$ cat src/rtl/la_pkg.sv
// Shared definitions for the UART command assembler.
//   - Receive FSM states (IDLE, WAIT_LOW) and transmit FSM states (TX_IDLE, TX_BUSY).
//   - Bit positions of the command opcode field and its encodings.
//   - cmd_opcode(): extracts the opcode field from an assembled 16-bit command.
package la_pkg;

  typedef enum logic {
    IDLE     = 1'b0,
    WAIT_LOW = 1'b1
  } rx_state_e;

  typedef enum logic {
    TX_IDLE = 1'b0,
    TX_BUSY = 1'b1
  } tx_state_e;

  // Opcode occupies the two MSBs of the assembled command.
  localparam int unsigned OPC_MSB = 15;
  localparam int unsigned OPC_LSB = 14;

  typedef enum logic [1:0] {
    OP_READ  = 2'b00,
    OP_WRITE = 2'b01,
    OP_DUMP  = 2'b10
  } opcode_e;

  // Plain 2-bit return so the unassigned encoding 2'b11 passes through unchanged.
  function automatic logic [1:0] cmd_opcode(input logic [15:0] c);
    return c[OPC_MSB:OPC_LSB];
  endfunction

endpackage

$ cat src/rtl/uart_cmd_assembler.sv
// uart_cmd_assembler
//   Assembles two received UART bytes (high, then low) into a 16-bit command,
//   and independently sends single response bytes to a UART transmitter.
//
// Parameters
//   TIMEOUT     : max clk cycles allowed between the high and low command bytes.
// Ports
//   clk         : system clock, rising edge.
//   rst_n       : asynchronous active-low reset.
//   rx_rdy      : receiver has a byte available.
//   rx_data     : received byte.
//   clr_rx_rdy  : one-cycle acknowledge that consumes rx_data.
//   cmd         : assembled command {high byte, low byte}.
//   cmd_rdy     : complete command valid; cleared by clr_cmd_rdy or the next high byte.
//   clr_cmd_rdy : consumer acknowledge of cmd.
//   send_resp   : request to transmit resp (ignored while a transmission is active).
//   resp        : response byte.
//   trmt        : one-cycle start strobe to the transmitter.
//   tx_data     : byte being transmitted, stable while busy.
//   tx_done     : transmitter finished.
//   resp_sent   : one-cycle pulse when the transmission completes.
//   frame_err   : one-cycle pulse when the low byte does not arrive in time.
module uart_cmd_assembler
  import la_pkg::*;
#(
  parameter logic [15:0] TIMEOUT = 16'hFFFF
) (
  input  logic        clk,
  input  logic        rst_n,
  input  logic        rx_rdy,
  input  logic [7:0]  rx_data,
  output logic        clr_rx_rdy,
  output logic [15:0] cmd,
  output logic        cmd_rdy,
  input  logic        clr_cmd_rdy,
  input  logic        send_resp,
  input  logic [7:0]  resp,
  output logic        trmt,
  output logic [7:0]  tx_data,
  input  logic        tx_done,
  output logic        resp_sent,
  output logic        frame_err
);

  rx_state_e   rx_state_q, rx_state_d;
  tx_state_e   tx_state_q, tx_state_d;
  logic [15:0] cmd_q, cmd_d;
  logic [15:0] cnt_q, cnt_d;
  logic        cmd_rdy_q, cmd_rdy_d;
  logic        clr_rx_rdy_q, clr_rx_rdy_d;
  logic        frame_err_q, frame_err_d;
  logic [7:0]  tx_data_q, tx_data_d;
  logic        trmt_q, trmt_d;
  logic        resp_sent_q, resp_sent_d;
  logic        rx_accept;

  // clr_rx_rdy is registered, so the receiver's flag is still high in the
  // cycle our acknowledge is out; ignore it then to avoid taking a byte twice.
  assign rx_accept = rx_rdy & ~clr_rx_rdy_q;

  // Receive FSM: next state and registered strobes.
  always_comb begin
    rx_state_d   = rx_state_q;
    cmd_d        = cmd_q;
    cnt_d        = cnt_q;
    cmd_rdy_d    = cmd_rdy_q & ~clr_cmd_rdy;
    clr_rx_rdy_d = 1'b0;
    frame_err_d  = 1'b0;
    case (rx_state_q)
      IDLE: begin
        if (rx_accept) begin
          cmd_d[15:8]  = rx_data;
          clr_rx_rdy_d = 1'b1;
          cmd_rdy_d    = 1'b0;
          cnt_d        = 16'd0;
          rx_state_d   = WAIT_LOW;
        end
      end
      WAIT_LOW: begin
        // A byte arriving on the timeout cycle takes priority over the error.
        if (rx_accept) begin
          cmd_d[7:0]   = rx_data;
          clr_rx_rdy_d = 1'b1;
          cmd_rdy_d    = 1'b1;        // set wins over a coincident clr_cmd_rdy
          rx_state_d   = IDLE;
        end else if (cnt_q == TIMEOUT - 16'd1) begin
          // Counter would reach TIMEOUT this cycle: abandon the partial command.
          frame_err_d  = 1'b1;
          rx_state_d   = IDLE;
        end else begin
          cnt_d        = cnt_q + 16'd1;
        end
      end
      default: rx_state_d = IDLE;
    endcase
  end

  // Transmit FSM: fully independent of the receive side.
  always_comb begin
    tx_state_d  = tx_state_q;
    tx_data_d   = tx_data_q;
    trmt_d      = 1'b0;
    resp_sent_d = 1'b0;
    case (tx_state_q)
      TX_IDLE: begin
        if (send_resp) begin
          tx_data_d  = resp;
          trmt_d     = 1'b1;
          tx_state_d = TX_BUSY;
        end
      end
      TX_BUSY: begin
        if (tx_done) begin
          resp_sent_d = 1'b1;
          tx_state_d  = TX_IDLE;
        end
      end
      default: tx_state_d = TX_IDLE;
    endcase
  end

  always_ff @(posedge clk or negedge rst_n) begin
    if (!rst_n) begin
      rx_state_q   <= IDLE;
      tx_state_q   <= TX_IDLE;
      cmd_q        <= 16'h0000;
      cnt_q        <= 16'd0;
      cmd_rdy_q    <= 1'b0;
      clr_rx_rdy_q <= 1'b0;
      frame_err_q  <= 1'b0;
      tx_data_q    <= 8'h00;
      trmt_q       <= 1'b0;
      resp_sent_q  <= 1'b0;
    end else begin
      rx_state_q   <= rx_state_d;
      tx_state_q   <= tx_state_d;
      cmd_q        <= cmd_d;
      cnt_q        <= cnt_d;
      cmd_rdy_q    <= cmd_rdy_d;
      clr_rx_rdy_q <= clr_rx_rdy_d;
      frame_err_q  <= frame_err_d;
      tx_data_q    <= tx_data_d;
      trmt_q       <= trmt_d;
      resp_sent_q  <= resp_sent_d;
    end
  end

  assign cmd        = cmd_q;
  assign cmd_rdy    = cmd_rdy_q;
  assign clr_rx_rdy = clr_rx_rdy_q;
  assign frame_err  = frame_err_q;
  assign tx_data    = tx_data_q;
  assign trmt       = trmt_q;
  assign resp_sent  = resp_sent_q;

endmodule

$ cat config.mk
export PLATFORM = asap7
export DESIGN_NAME = uart_cmd_assembler
export DESIGN_NICKNAME = d
export VERILOG_FILES = /design/src/rtl/la_pkg.sv /design/src/rtl/uart_cmd_assembler.sv
export SDC_FILE = /design/constraint.sdc
export NUM_CORES = 1
export LEC_CHECK = 0
export ABC_AREA = 1
export BUFFER_PORTS_ARGS = -buffer_cell BUFx2_ASAP7_75t_R
export CORE_MARGIN = 2
export CORE_UTILIZATION = 25
export CORNER = BC
export CTS_BUF_LIST = BUFx4_ASAP7_75t_R BUFx8_ASAP7_75t_R
export CTS_CLUSTER_DIAMETER = 15
export DETAILED_ROUTE_END_ITERATION = 6
export PLACE_DENSITY = 0.4
export SYNTH_ARGS = -nofsm -noshare
export SYNTH_HDL_FRONTEND = slang
export SYNTH_SLANG_ARGS = --single-unit
$ cat constraint.sdc
# times in ps, capacitances in fF
create_clock -name clk -period 270 [get_ports clk]
set_clock_uncertainty 15 [all_clocks]
set_input_delay 54 -clock clk [delete_from_list [all_inputs] [get_ports clk]]
set_output_delay 54 -clock clk [all_outputs]
set_load 2 [all_outputs]
$ cat asap7_excerpts/config.mk
# From asap7/config.mk (excerpt)
# The design's config.mk overrides what is set with ?=.
export DONT_USE_CELLS          = *x1p*_ASAP7* *xp*_ASAP7*
export DONT_USE_CELLS          += SDF* ICG*
export MIN_ROUTING_LAYER       ?= M2
export MIN_CLK_ROUTING_LAYER   ?= M4
export MAX_ROUTING_LAYER       ?= M7
$ cat asap7_excerpts/tech.lef
# From asap7/lef/asap7_tech_1x_201209.lef (excerpt)
LAYER M1
  TYPE ROUTING ;
  DIRECTION VERTICAL ;
  PITCH 0.036 ;
  WIDTH 0.018 ;
END M1
LAYER M2
  TYPE ROUTING ;
  DIRECTION HORIZONTAL ;
  WIDTH 0.018 ;
  PITCH 0.045 0.036 ;
END M2
LAYER M3
  TYPE ROUTING ;
  DIRECTION VERTICAL ;
  PITCH 0.036 ;
  WIDTH 0.018 ;
END M3
LAYER M4
  TYPE ROUTING ;
  DIRECTION HORIZONTAL ;
  PITCH 0.048 ;
  WIDTH 0.024 ;
END M4
LAYER M5
  TYPE ROUTING ;
  DIRECTION VERTICAL ;
  PITCH 0.048 ;
  WIDTH 0.024 ;
END M5
LAYER M6
  TYPE ROUTING ;
  DIRECTION HORIZONTAL ;
  PITCH 0.064 ;
  WIDTH 0.032 ;
END M6
LAYER M7
  TYPE ROUTING ;
  DIRECTION VERTICAL ;
  PITCH 0.064 ;
  WIDTH 0.032 ;
  TYPE ROUTING ;
  DIRECTION VERTICAL ;
END M7
# From asap7/lef/asap7sc7p5t_28_R_1x_220121a.lef (excerpt)
SITE asap7sc7p5t
  CLASS CORE ;
  SIZE 0.054 BY 0.270 ;
END asap7sc7p5t
$ cat asap7_excerpts/setRC.tcl
# From asap7/setRC.tcl (excerpt)
# kohm/um and fF/um, for estimates until the routed wires are extracted.
set_layer_rc -layer M2 -resistance 4.62311E-02 -capacitance 1.84542E-01
set_layer_rc -layer M3 -resistance 3.63251E-02 -capacitance 1.53955E-01
set_layer_rc -layer M4 -resistance 2.03083E-02 -capacitance 1.89434E-01
set_layer_rc -layer M5 -resistance 1.93005E-02 -capacitance 1.71593E-01
set_layer_rc -layer M6 -resistance 1.18619E-02 -capacitance 1.76146E-01
set_layer_rc -layer M7 -resistance 1.25311E-02 -capacitance 1.47030E-01
set_wire_rc -signal -resistance 3.23151E-02 -capacitance 1.73323E-01
set_wire_rc -clock -resistance 5.13971E-02 -capacitance 1.44549E-01
$ cat asap7_excerpts/cells.lib
/* Excerpt of the cell library that the flow read, with its values unchanged. Cells: for some kinds
   of gate, the type with the most instances after synthesis of the first run. It also covers part
   of the worst setup path after layout of the first run. Delay tables are given for some arcs of
   that path, cut to the rows and columns near its slews and loads. Units and nominal conditions,
   the same in each file, are given once. Other cells, attributes and tables are omitted. */
/* asap7/lib/NLDM/asap7sc7p5t_AO_RVT_FF_nldm_211120.lib.gz */
library (asap7sc7p5t_AO_RVT_FF_nldm_211120) {
  delay_model : table_lookup;
  capacitive_load_unit (1,ff);
  leakage_power_unit : "1pW";
  time_unit : "1ps";
  voltage_unit : "1V";
  nom_temperature : 0;
  nom_voltage : 0.77;
  operating_conditions (PVT_0P77V_0C) {
    process : 1;
    temperature : 0;
    voltage : 0.77;
  }
  lu_table_template (delay_template_7x7_x1) {
    variable_1 : input_net_transition;
    variable_2 : total_output_net_capacitance;
  }
  cell (AO21x1_ASAP7_75t_R) {
    area : 0.08748;
    leakage_power () {
      value : 82.0151;
    }
    pin (Y) {
      direction : output;
      function : "(A1 * A2) + (B)";
    }
    pin (A1) {
      direction : input;
      capacitance : 0.620008;
    }
    pin (A2) {
      direction : input;
      capacitance : 0.634173;
    }
    pin (B) {
      direction : input;
      capacitance : 0.634463;
    }
  }
  cell (AOI21x1_ASAP7_75t_R) {
    area : 0.11664;
    pin (Y) {
      direction : output;
      function : "(!A1 * !B) + (!A2 * !B)";
      timing () {
        related_pin : "A2";
        timing_sense : negative_unate;
        timing_type : combinational;
        cell_rise (delay_template_7x7_x1) {
          index_1 ("10, 20, 40");
          index_2 ("11.52, 23.04");
          values ( \
            "36.3202, 65.4578", \
            "38.7732, 67.8957", \
            "43.594, 72.5818" \
          );
        }
      }
    }
    pin (A1) {
      direction : input;
      capacitance : 1.23979;
    }
    pin (A2) {
      direction : input;
      capacitance : 1.08977;
    }
    pin (B) {
      direction : input;
      capacitance : 1.24162;
    }
  }
}
/* asap7/lib/NLDM/asap7sc7p5t_INVBUF_RVT_FF_nldm_220122.lib.gz */
library (asap7sc7p5t_INVBUF_RVT_FF_nldm_211120) {
  cell (INVx1_ASAP7_75t_R) {
    area : 0.04374;
    leakage_power () {
      value : 32.6162;
    }
    pin (Y) {
      direction : output;
      function : "!A";
    }
    pin (A) {
      direction : input;
      capacitance : 0.683716;
    }
  }
}
/* asap7/lib/NLDM/asap7sc7p5t_SIMPLE_RVT_FF_nldm_211120.lib.gz */
library (asap7sc7p5t_SIMPLE_RVT_FF_nldm_250407) {
  lu_table_template (delay_template_7x7) {
    variable_1 : input_net_transition;
    variable_2 : total_output_net_capacitance;
  }
  cell (NAND2x1_ASAP7_75t_R) {
    area : 0.08748;
    cell_leakage_power : 73.0228;
    leakage_power () {
      value : 73.0228;
    }
    pin (Y) {
      direction : output;
      function : "(!A) + (!B)";
    }
    pin (A) {
      direction : input;
      capacitance : 1.07898;
    }
    pin (B) {
      direction : input;
      capacitance : 1.08055;
    }
  }
  cell (NAND2x2_ASAP7_75t_R) {
    area : 0.1458;
    pin (Y) {
      direction : output;
      function : "(!A) + (!B)";
      timing () {
        related_pin : "B";
        timing_sense : negative_unate;
        timing_type : combinational;
        cell_rise (delay_template_7x7) {
          index_1 ("5, 10, 20");
          index_2 ("1.44, 2.88, 5.76");
          values ( \
            "6.34255, 8.44249, 12.4331", \
            "7.92297, 10.0419, 14.0515", \
            "10.1703, 12.9648, 17.418" \
          );
        }
      }
    }
    pin (A) {
      direction : input;
      capacitance : 2.09909;
    }
    pin (B) {
      direction : input;
      capacitance : 2.22176;
    }
  }
  cell (NOR2x1_ASAP7_75t_R) {
    area : 0.08748;
    cell_leakage_power : 45.8729;
    leakage_power () {
      value : 45.8729;
    }
    pin (Y) {
      direction : output;
      function : "(!A * !B)";
    }
    pin (A) {
      direction : input;
      capacitance : 1.08944;
    }
    pin (B) {
      direction : input;
      capacitance : 1.10419;
    }
  }
  cell (NOR2x2_ASAP7_75t_R) {
    area : 0.1458;
    pin (Y) {
      direction : output;
      function : "(!A * !B)";
      timing () {
        related_pin : "B";
        timing_sense : negative_unate;
        timing_type : combinational;
        cell_rise (delay_template_7x7) {
          index_1 ("5, 10, 20");
          index_2 ("1.44, 2.88, 5.76");
          values ( \
            "6.09016, 8.06951, 11.8775", \
            "7.48035, 9.57951, 13.4041", \
            "9.25752, 12.0381, 16.54" \
          );
        }
      }
    }
    pin (A) {
      direction : input;
      capacitance : 2.10831;
    }
    pin (B) {
      direction : input;
      capacitance : 2.22658;
    }
  }
}
/* asap7/lib/NLDM/asap7sc7p5t_SEQ_RVT_FF_nldm_220123.lib */
library (asap7sc7p5t_SEQ_RVT_FF_nldm_220123) {
  lu_table_template (delay_template_7x7) {
    variable_1 : input_net_transition;
    variable_2 : total_output_net_capacitance;
  }
  cell (DFFASRHQNx1_ASAP7_75t_R) {
    area : 0.37908;
    leakage_power () {
      value : 190.671;
    }
    pin (QN) {
      direction : output;
      function : "IQN";
      timing () {
        related_pin : "CLK";
        timing_sense : non_unate;
        timing_type : rising_edge;
        cell_rise (delay_template_7x7) {
          index_1 ("20, 40");
          index_2 ("2.88, 5.76");
          values ( \
            "50.5411, 60.2201", \
            "54.4694, 64.1477" \
          );
        }
      }
    }
    pin (CLK) {
      direction : input;
      capacitance : 0.503152;
    }
    pin (D) {
      direction : input;
      capacitance : 0.623429;
    }
    pin (RESETN) {
      direction : input;
      capacitance : 0.802909;
    }
    pin (SETN) {
      direction : input;
      capacitance : 1.16446;
    }
    ff (IQN,IQNN) {
      clear : "!SETN";
      clocked_on : "CLK";
      next_state : "!D";
      preset : "!RESETN";
    }
  }
}
; Cells and area after synthesis of the first run, for the excerpt's cell types
[synth_cells_by_type]
columns = cell_type, count, area_um2
row1 = INVx1, 53, 2.318
row2 = NOR2x1, 50, 4.374
row3 = DFFASRHQNx1, 47, 17.817
row4 = AO21x1, 27, 2.362
row5 = NAND2x1, 18, 1.575
row6 = NAND2x2, 16, 2.333
row7 = NOR2x2, 15, 2.187
row8 = AOI21x1, 11, 1.283
row9 = other types (13), 47, 5.409
row10 = all cells, 284, 39.658

; Cell delays on the worst setup path of the routed design of the first run
; With extracted wires. A load is pins plus wire; the timer also models wire resistance, so a delay can differ from the table's value at that load.
[layout_path_start]
path_type = reg2reg
launch_clock_arrival_ps = 44.4
[layout_arcs]
columns = cell_type, arc, edges, wire_delay_in_ps, input_transition_ps, load_cap_fF, arc_delay_ps, out_arrival_ps
row1 = DFFASRHQNx1, CLK->QN, rise->rise, 0.0, 21.9, 5.06, 58.0, 102.4
row2 = INVx4, A->Y, rise->fall, 0.4, 41.3, 6.48, 13.3, 116.1
row3 = NOR2x2, B->Y, fall->rise, 0.5, 17.8, 2.53, 10.8, 127.4
row4 = NAND2x1, B->Y, rise->fall, 0.2, 15.8, 2.33, 11.2, 138.8
row5 = NOR2x2, B->Y, fall->rise, 0.2, 16.2, 3.45, 11.8, 150.9
row6 = NAND2x2, B->Y, rise->fall, 0.2, 15.8, 2.39, 8.5, 159.6
row7 = AOI21x1, A2->Y, fall->rise, 0.3, 10.9, 13.66, 40.9, 200.7
row8 = BUFx6f, A->Y, rise->rise, 1.2, 87.1, 14.37, 28.8, 230.7
row9 = NAND2x2, B->Y, rise->fall, 3.5, 23.2, 2.35, 9.4, 243.6
row10 = NAND2x2, B->Y, fall->rise, 0.2, 12.3, 0.69, 7.3, 251.1
[layout_path_end]
arrival_ps = 251.1
required_time_ps = 286.1
slack_ps = 35.0

==> flow_summary_export.csv, run 1 <==
group,metric,value,unit
status,status,"complete, no violations",
place,dp_hpwl,610.4,um
cts,cts.clk_slew.worst_paths,22,ps
drt,drt_wl_total,803,um
worst_setup_path,crit_cells,9,
yosys,ys_seq_area_share,44.93,%
finish,final_common_cell,"INVx1",
grt,grt_overflow_total,0,
sta,drv_slew,0,
worst_setup_path,cp_max_fo,7,
worst_setup_path,r2r_slack,35,ps
drt,via_per_inst,5.250,
cts,clk_path_buf_depth,2,
yosys,synthesis.area,39.66,um2
yosys,yosysWarningCount,1,
sta,period_minus_slack,235.0,ps
worst_hold_path,hp-class,"in2reg",
power_and_ir_drop,p_sw_share,41.96,%
yosys,ys_types,21,
grt,globalRouteTotalUtil,3.623,%
sta,tns,0,ps
die,die_h,16.59,um
sta,finalSetupViolCount,0,
sta,worstMarginPinSlew,115.3,ps
yosys,ys_async_sr_fraction,100.0,%
sta,min_period_over_period,87.05,%
power_and_ir_drop,p_int,513.9,uW
cts,cts.sinks,47,
drt,routed-wl-m3,361,um
grt,grt_pass1_wl,1.276,mm
grt,grt_pass1_vias,2435,
yosys,syn_area_per_cell,0.1396,um2
cts,cts_max_level,2,
finish,fill_cells,745,
cts,cts_made_buffers,5,
worst_setup_path,worst_ep_required_time,286,ps
finish,drive_above_1_share,26.30,%
drt,drc,0,
drt,ant_nets,0,
die,initial_utilization,25.49,%
worst_setup_path,crit_path_start_kind,"flop",
power_and_ir_drop,p_switching,371.5,uW
worst_setup_path,crit_top_cell,"NAND2x2",
drt,routedWlPerCell,1.687,um
worst_setup_path,cp_top_family,"simple AND/OR/NAND/NOR gates",
power_and_ir_drop,power_density,18450,mW/mm2
worst_setup_path,reg2regPathDepth,9,
finish,regArea,17.82,um2
finish,area_growth,20.99,%
finish,nets,405,
sta,finalHoldViolCount,0,
yosys,syn_inst,284,
die,die-area,275.4,um2
power_and_ir_drop,power.leakage,20.53,nW
place,numPortBuffers,50,
sta,slew_headroom,63.96,%
job,maxCapViolCount,0,
power_and_ir_drop,combPwrFrac,41.7,%
cts,cts_resized,0,
die,io_pins,51,
worst_setup_path,slowest_stage,"DFFASRHQNx1",
yosys,synth-seq-cells,47,
place,gp_congestion,0.5281,
worst_setup_path,crit_type,"reg2reg",
sta,rsz0062_at_grt,"false",
worst_setup_path,crit_buf_inv,2,
finish,final_cell_mix,"INVx1, NOR2x1, BUFx2",
cts,cts_root_buf,"BUFx4",
yosys,ys.flop_type,"DFFASRHQNx1",
worst_setup_path,slowest_delay,58,ps
die,core-area,155.6,um2
grt,grt_max_degree,48,
drt,wl_m2,320,um
drt,wl_m4,97,um
cts,ctsHoldBuffers,0,
cts,insertion_delay,44,ps
power_and_ir_drop,totalPowerFinal,885.5,uW
power_and_ir_drop,p_clk_share,16.9,%
die,fp.dieW,16.59,um
finish,multi_input_area,18.06,um2
finish,antennaDiodeCount,0,
drt,drt-initial-drc-count,19,
worst_setup_path,critPathArrivalTime,251,ps
worst_setup_path,crit_chain,"INVx4 -> NOR2x2 -> NAND2x1 -> NOR2x2 -> NAND2x2 -> AOI21x1 -> BUFx6f -> NAND2x2 -> NAND2x2",
cts,post-cts-setup-buffer-count,0,
drt,first_pass_iters,2,
worst_hold_path,hold_depth,2,
cts,cts_tree,"done",
drt,routed-via-count,2499,
sta,fmax,4255,MHz
power_and_ir_drop,sequentialPowerShare,41.4,%
die,row_count,46,
power_and_ir_drop,ir_drop,3.592,mV
worst_setup_path,crit_path_end_kind,"flop",
==> flip-flops by register name, indices dropped and copies added, names as in the netlist <==
| register | flops |
|---|---|
| cmd | 16 |
| cnt_q | 16 |
| tx_data | 8 |
| clr_rx_rdy | 1 |
| cmd_rdy | 1 |
| frame_err | 1 |
| resp_sent | 1 |
| rx_state_q | 1 |
| trmt | 1 |
| tx_state_q | 1 |
==> final timing paths <==
check / end / from
max: cnt_q[9]$_DFFE_PN0P_ / cnt_q[0]$_DFFE_PN0P_
min: tx_data[1]$_DFFE_PN0P_ / resp[1]
max reg2reg: cnt_q[9]$_DFFE_PN0P_ / cnt_q[0]$_DFFE_PN0P_
min reg2reg: resp_sent$_DFF_PN0_ / tx_state_q$_DFF_PN0_
max in group asynchronous: cmd[4]$_DFFE_PN0P_ / rst_n
min in group asynchronous: cnt_q[15]$_DFFE_PN0P_ / rst_n
==> metrics by stage <==
| step | hold slack, ps | setup WS [ps] | util [%] | cell area (um2) | cells |
|---|---|---|---|---|---|
| floorplan | 22.10 | 69.49 | - | 41.67 | 330 |
| global placement | 28.16 | 37.88 | 30.35 | 47.22 | 468 |
| detailed placement | 27.51 | 36.53 | 30.35 | 47.22 | 468 |
| CTS | 2.762 | 36.41 | 30.84 | 47.98 | 476 |
| global route | 1.698 | 29.04 | 30.84 | 47.98 | 476 |
| finish | 4.236 | 34.97 | 30.84 | 47.98 | 476 |
==> cell usage after synthesis (2+ instances only) <==
| master | n | area share (%) |
|---|---|---|
| AND2x2 | 3 | 0.66 |
| AND3x1 | 12 | 2.6 |
| AO21x1 | 27 | 6.0 |
| AOI21x1 | 11 | 3.2 |
| BUFx12f | 2 | 1.3 |
| BUFx2 | 3 | 0.55 |
| BUFx6f | 3 | 1.1 |
| DFFASRHQNx1 | 47 | 45 |
| INVx1 | 53 | 5.8 |
| NAND2x1 | 18 | 4.0 |
| NAND2x2 | 16 | 5.9 |
| NOR2x1 | 50 | 11 |
| NOR2x2 | 15 | 5.5 |
| NOR3x1 | 5 | 2.0 |
| OAI21x1 | 13 | 3.8 |
==> power groups by stage <==
stage	logic [mW]	clock network, mW	registers [mW]
3_3_place_gp	0.376	0	0.374
6_report	0.369	0.150	0.367
2_1_floorplan	0.303	0	0.368
4_1_cts	0.376	0.155	0.368
5_1_grt	0.393	0.161	0.372
3_5_place_dp	0.375	0	0.375
==> cells by family (layout without fill, tap and decap cells) <==
kind of cell	Yosys count	in the layout	share of synthesized area, %
buf+inv	64	118	9.412
other cells	1	47	0.1103
compound gates	51	51	13.01
flops	47	47	44.93
xor+xnor	2	2	0.8088
simple gates	119	119	31.73
==> layer usage <==
layer	share of wire, %	vias to the layer above	GRT usage [%]
M4	12	25	2.765
M2	40	1377	7.452
M5	2.9	0	1.013
M7	0	-	0
M6	0	0	0
M3	45	92	6.581
M1	-	1005	-
==> worst reg2reg max path, stage delays in order, from the launching register on <==
cell         delay (ps)
DFFASRHQNx1          58
INVx4                14
NOR2x2               11
NAND2x1              11
NOR2x2               12
NAND2x2               9
AOI21x1              41
BUFx6f               30
NAND2x2              13
NAND2x2               7
==> cell type report <==
class	count	area share, %
Clock inverter	2	0.3039
Inverter	55	5.135
Tie cell	47	4.284
Clock buffer	6	1.276
Multi-Input combinational cell	172	37.65
Sequential cell	47	37.13
Tap cell	92	5.591
Timing Repair Buffer	55	8.630
(Power assumes the default switching activity.)
==> run 2: changes to the inputs <==
Clock period 270 ps to 280 ps, I/O delays scaled along.
==> run 2 against run 1 <==
  * Non-clock buffer count increased by 1
  * Utilization increased by 0.066 points
  * Critical endpoint is now cnt_q[5]$_DFFE_PN0P_
  * Wire length rose by 0.50%
==> flow_summary_export.csv, run 2 (synthesis gave the netlist of run 1 again) <==
group,metric,value,unit
status,status,"complete, no violations",
worst_setup_path,reg2regPathDepth,7,
worst_setup_path,crit_chain,"AND2x2 -> NOR2x1 -> INVx1 -> AOI21x1 -> BUFx3 -> NOR3x1 -> NOR2x2",
place,dp_hpwl,615.4,um
place,numPortBuffers,50,
sta,period_minus_slack,216.5,ps
worst_setup_path,crit_cells,7,
sta,finalSetupViolCount,0,
drt,drt_wl_total,807,um
die,row_count,46,
worst_setup_path,cp_max_fo,11,
cts,cts.clk_slew.worst_paths,22,ps
cts,post-cts-setup-buffer-count,0,
drt,drc,0,
grt,grt_overflow_total,0,
die,die-area,275.4,um2
cts,cts_max_level,2,
die,core-area,155.6,um2
finish,final_common_cell,"INVx1",
sta,worstMarginPinSlew,163.0,ps
worst_setup_path,crit_path_end_kind,"flop",
sta,drv_slew,0,
die,io_pins,51,
place,gp_congestion,0.5292,
job,maxCapViolCount,0,
finish,final_cell_mix,"INVx1, NOR2x1, BUFx2",
drt,ant_nets,0,
cts,insertion_delay,45,ps
place,placed_area,47.31,um2
drt,routedWlPerCell,1.692,um
cts,cts_made_buffers,5,
sta,min_period_over_period,77.31,%
drt,routed-via-count,2495,
worst_setup_path,slowest_stage,"DFFASRHQNx1",
worst_setup_path,worst_ep_required_time,297,ps
worst_setup_path,crit_path_start_kind,"flop",
place,dp_worst_setup_slack,52.14,ps
sta,finalHoldViolCount,0,
sta,tns,0,ps
die,initial_utilization,25.49,%
worst_setup_path,slowest_delay,53,ps
drt,wl_m2,322,um
drt,wl_m4,107,um
cts,clk_path_buf_depth,2,
worst_setup_path,critPathArrivalTime,234,ps
sta,worst_slack,63.54,ps
grt,grt_pass1_vias,2393,
worst_setup_path,cp_top_family,"simple AND/OR/NAND/NOR gates",
power_and_ir_drop,power_density,17830,mW/mm2
grt,globalRouteTotalUtil,3.638,%
worst_hold_path,hold_depth,3,
drt,routed-wl-m3,354,um
grt,grt_pass1_wl,1.264,mm
drt,via_per_inst,5.231,
sta,slew_headroom,49.07,%
finish,stdcell_area,48.08,um2
cts,cts.sinks,47,
finish,final_core_util,30.90,%
worst_hold_path,hp-class,"in2reg",
worst_setup_path,crit_type,"reg2reg",
drt,first_pass_iters,2,
worst_setup_path,crit_buf_inv,2,
drt,drt-initial-drc-count,72,
sta,rsz0062_at_grt,"false",
die,die_h,16.59,um
power_and_ir_drop,totalPowerFinal,857.2,uW
sta,fmax,4620,MHz
grt,grt_max_degree,48,
finish,antennaDiodeCount,0,
finish,nets,406,
cts,cts_resized,0,
finish,drive_above_1_share,26.49,%
power_and_ir_drop,power.leakage,20.63,nW
cts,ctsHoldBuffers,0,
cts,cts_tree,"done",
power_and_ir_drop,ir_drop,3.541,mV
die,fp.dieW,16.59,um
cts,cts_root_buf,"BUFx4",
finish,area_growth,21.25,%
==> run 2: layout make-up <==
type,count,area (um2)
clock inverter,3,0.2624
sequential,47,17.82
tie,47,2.056
timing repair buffer,56,4.228
fill,759,107.5
clock buffer,5,0.5103
inverter,55,2.464
multi-input combinational,172,18.06
tap,92,2.683
==> run 2: worst reg2reg max path: cells and delay by family (launching register included) <==
kind / cells / stage delay, ps
buf+inv: 2 / 38
compound gates: 1 / 23
flops: 1 / 53
simple gates: 4 / 75
==> run 2: layer usage <==
layer,global-route usage [%],part of all wire [%],vias up
M5,1.086,2.9,0
M7,0,0,-
M4,3.004,13,24
M2,7.656,40,1350
M3,6.237,44,114
M1,-,-,1007
M6,0,0,0
==> run 2: power by group <==
group | switching (mW) | total [mW] | leakage [nW] | internal (mW)
Combinational | 0.209 | 0.357 | 14.8 | 0.148
Sequential | 0.0617 | 0.355 | 5.23 | 0.293
Clock | 0.0945 | 0.145 | 0.576 | 0.0504
Total | 0.366 | 0.857 | 20.6 | 0.492
==> run 2: worst paths after layout <==
kind                                 startpoint                    end  slack, ps
setup / recovery           clr_rx_rdy$_DFF_PN0_   cnt_q[5]$_DFFE_PN0P_         64
hold / removal                          tx_done    resp_sent$_DFF_PN0_          5
setup reg to reg           clr_rx_rdy$_DFF_PN0_   cnt_q[5]$_DFFE_PN0P_         64
hold reg to reg            tx_state_q$_DFF_PN0_    resp_sent$_DFF_PN0_         29
max in group asynchronous                 rst_n    cmd[11]$_DFFE_PN0P_        195
min in group asynchronous                 rst_n  cnt_q[13]$_DFFE_PN0P_         24
==> run 2: stage by stage <==
stage	hold slack (ps)	instances
after floorplan	24.10	330
after global placement	28.39	469
after detailed placement	27.87	469
after CTS	4.069	477
after global routing	2.481	477
final	5.217	477
==> run 3: changes to the inputs <==
Settings changed: PLACE_DENSITY 0.4 to 0.41.
Clock period 280 ps to 180 ps, I/O delays scaled along.
==> run 3 against run 2 <==
  * The flow now finishes with violations (negative setup slack)
  * Total power grew 70%
  * Worst setup slack worse by 78 ps
  * Critical path type unchanged
  * Die area did not move
  * Worst hold slack better by 1.3 ps
  * Utilization grew 4.6 points
  * Largest power group unchanged
==> flow_summary_export.csv, run 3 (synthesis gave the netlist of run 1 again) <==
group,metric,value,unit
cts,insertion_delay,46,ps
worst_setup_path,cp_top_family,"simple AND/OR/NAND/NOR gates",
place,gp_congestion,0.5342,
sta,worstMarginPinSlew,63.48,ps
sta,min_period_over_period,108.1,%
finish,final_cell_mix,"BUFx2, INVx1, NOR2x1",
sta,fmax,5137,MHz
cts,cts_made_buffers,5,
sta,finalSetupViolCount,17,
power_and_ir_drop,power_density,26420,mW/mm2
place,numPortBuffers,50,
drt,drt-initial-drc-count,52,
sta,drv_slew,0,
drt,drt_wl_total,863,um
worst_setup_path,slowest_stage,"DFFASRHQNx1",
drt,via_per_inst,5.085,
die,io_pins,51,
worst_setup_path,crit_type,"reg2reg",
grt,grt_overflow_total,0,
die,core-area,155.6,um2
finish,fill_cells,780,
die,row_count,46,
worst_setup_path,crit_path_start_kind,"flop",
die,die-area,275.4,um2
finish,final_common_cell,"BUFx2",
sta,finalHoldViolCount,0,
drt,routedWlPerCell,1.552,um
worst_setup_path,reg2regPathDepth,8,
finish,regArea,17.82,um2
sta,worst_slack,-14.66,ps
status,violations,"negative setup slack",
finish,antennaDiodeCount,0,
cts,cts.clk_slew.worst_paths,24,ps
worst_setup_path,critPathArrivalTime,212,ps
cts,cts.sinks,47,
finish,drive_above_1_share,40.09,%
worst_setup_path,cp_max_fo,10,
place,placedCellCount,503,
grt,grt_max_degree,23,
worst_setup_path,crit_path_end_kind,"flop",
sta,period_minus_slack,194.7,ps
worst_setup_path,crit_cells,8,
finish,area_growth,39.26,%
power_and_ir_drop,power.leakage,27.61,nW
place,dp_hpwl,656.7,um
sta,rsz0062_at_grt,"true",
finish,instances_no_fill,556,
cts,clk_path_buf_depth,2,
cts,cts_tree,"done",
finish,nets,485,
cts,cts_root_buf,"BUFx4",
job,maxCapViolCount,0,
worst_setup_path,worst_ep_required_time,198,ps
drt,routed-via-count,2827,
worst_setup_path,slowest_delay,57,ps
worst_setup_path,crit_buf_inv,2,
cts,cts_max_level,2,
power_and_ir_drop,totalPowerFinal,1.459,mW
grt,grt_pass1_vias,2780,
worst_setup_path,crit_top_cell,"NOR2x2",
worst_hold_path,hp-class,"in2reg",
die,initial_utilization,25.49,%
sta,slew_headroom,80.16,%
worst_hold_path,hold_depth,4,
grt,globalRouteTotalUtil,3.929,%
die,fp.dieW,16.59,um
finish,multi_input_area,18.36,um2
drt,drc,0,
status,status,"finished with violations",
drt,first_pass_iters,4,
grt,grt_pass1_wl,1.387,mm
worst_setup_path,crit_chain,"INVx4 -> NOR2x2 -> NAND2x2 -> NOR2x2 -> AOI21x1 -> BUFx6f -> NOR3x1 -> NOR2x2",
die,die_h,16.59,um
power_and_ir_drop,ir_drop,5.090,mV
drt,ant_nets,0,
==> run 3: cell types whose count changed in the layout (fill, tap and decap cells not counted), sizes merged <==
cell  previous run  this run
BUF             61       140
==> run 3: stage by stage <==
| stage | hold slack [ps] | setup slack (ps) | instance area, um2 | TNS, ps | utilization [%] |
|---|---|---|---|---|---|
| after floorplan | 4.097 | -17.70 | 41.79 | -220.0 | - |
| final | 6.493 | -14.66 | 55.23 | -167.5 | 35.49 |
| after CTS | 0.02334 | -13.49 | 54.89 | -163.5 | 35.28 |
| after global routing | 4.868 | -19.97 | 55.23 | -275.0 | 35.49 |
| after global placement | 27.65 | -11.77 | 50.75 | -153.2 | 32.62 |
| after detailed placement | 28.49 | -13.15 | 50.75 | -177.6 | 32.62 |
==> run 3: where the power goes <==
group	total (mW)	leakage, nW	internal (mW)	switching (mW)
clock network	0.227	0.576	0.0785	0.148
logic	0.700	21.8	0.323	0.377
registers	0.532	5.23	0.456	0.0760
total	1.46	27.6	0.858	0.601
==> run 3: final cells by class <==
cell class                      count  share of cell area (%)
Tap cell                           92                   4.857
Timing Repair Buffer              135                   19.93
Clock inverter                      3                  0.4752
Clock buffer                        5                  0.9240
Tie cell                           47                   3.722
Sequential cell                    47                   32.26
Multi-Input combinational cell    172                   33.24
Inverter                           55                   4.593
==> run 3: final timing paths <==
check	endpoint	slack, ps	startpoint
setup / recovery	cnt_q[6]$_DFFE_PN0P_	-15	cnt_q[0]$_DFFE_PN0P_
hold / removal	cmd[2]$_DFFE_PN0P_	6	rx_data[2]
setup reg to reg	cnt_q[6]$_DFFE_PN0P_	-15	cnt_q[0]$_DFFE_PN0P_
hold reg to reg	resp_sent$_DFF_PN0_	27	tx_state_q$_DFF_PN0_
max in group asynchronous	tx_state_q$_DFF_PN0_	111	rst_n
min in group asynchronous	cmd[13]$_DFFE_PN0P_	7	rst_n
==> run 3: metal layers <==
| layer | up-vias | GRT usage [%] | wire, um |
|---|---|---|---|
| M5 | 0 | 1.100 | 26 |
| M1 | 1165 | - | - |
| M7 | - | 0 | 0 |
| M6 | 0 | 0 | 0 |
| M4 | 29 | 2.218 | 73 |
| M3 | 99 | 7.719 | 412 |
| M2 | 1534 | 8.103 | 350 |
==> run 3: what timing repair did <==
action	in CTS	in global routing
endpoints found under the hold margin	44	1
endpoints found under the setup margin	18	18
pin swaps	12	4
gates resized for setup	11	0
setup buffers	2	3
hold buffers	39	1
==> run 3: worst reg2reg max path, stage delays in order, from the launching register on <==
cell	delay [ps]
DFFASRHQNx1	57
INVx4	11
NOR2x2	10
NAND2x2	13
NOR2x2	12
AOI21x1	15
BUFx6f	21
NOR3x1	20
NOR2x2	9
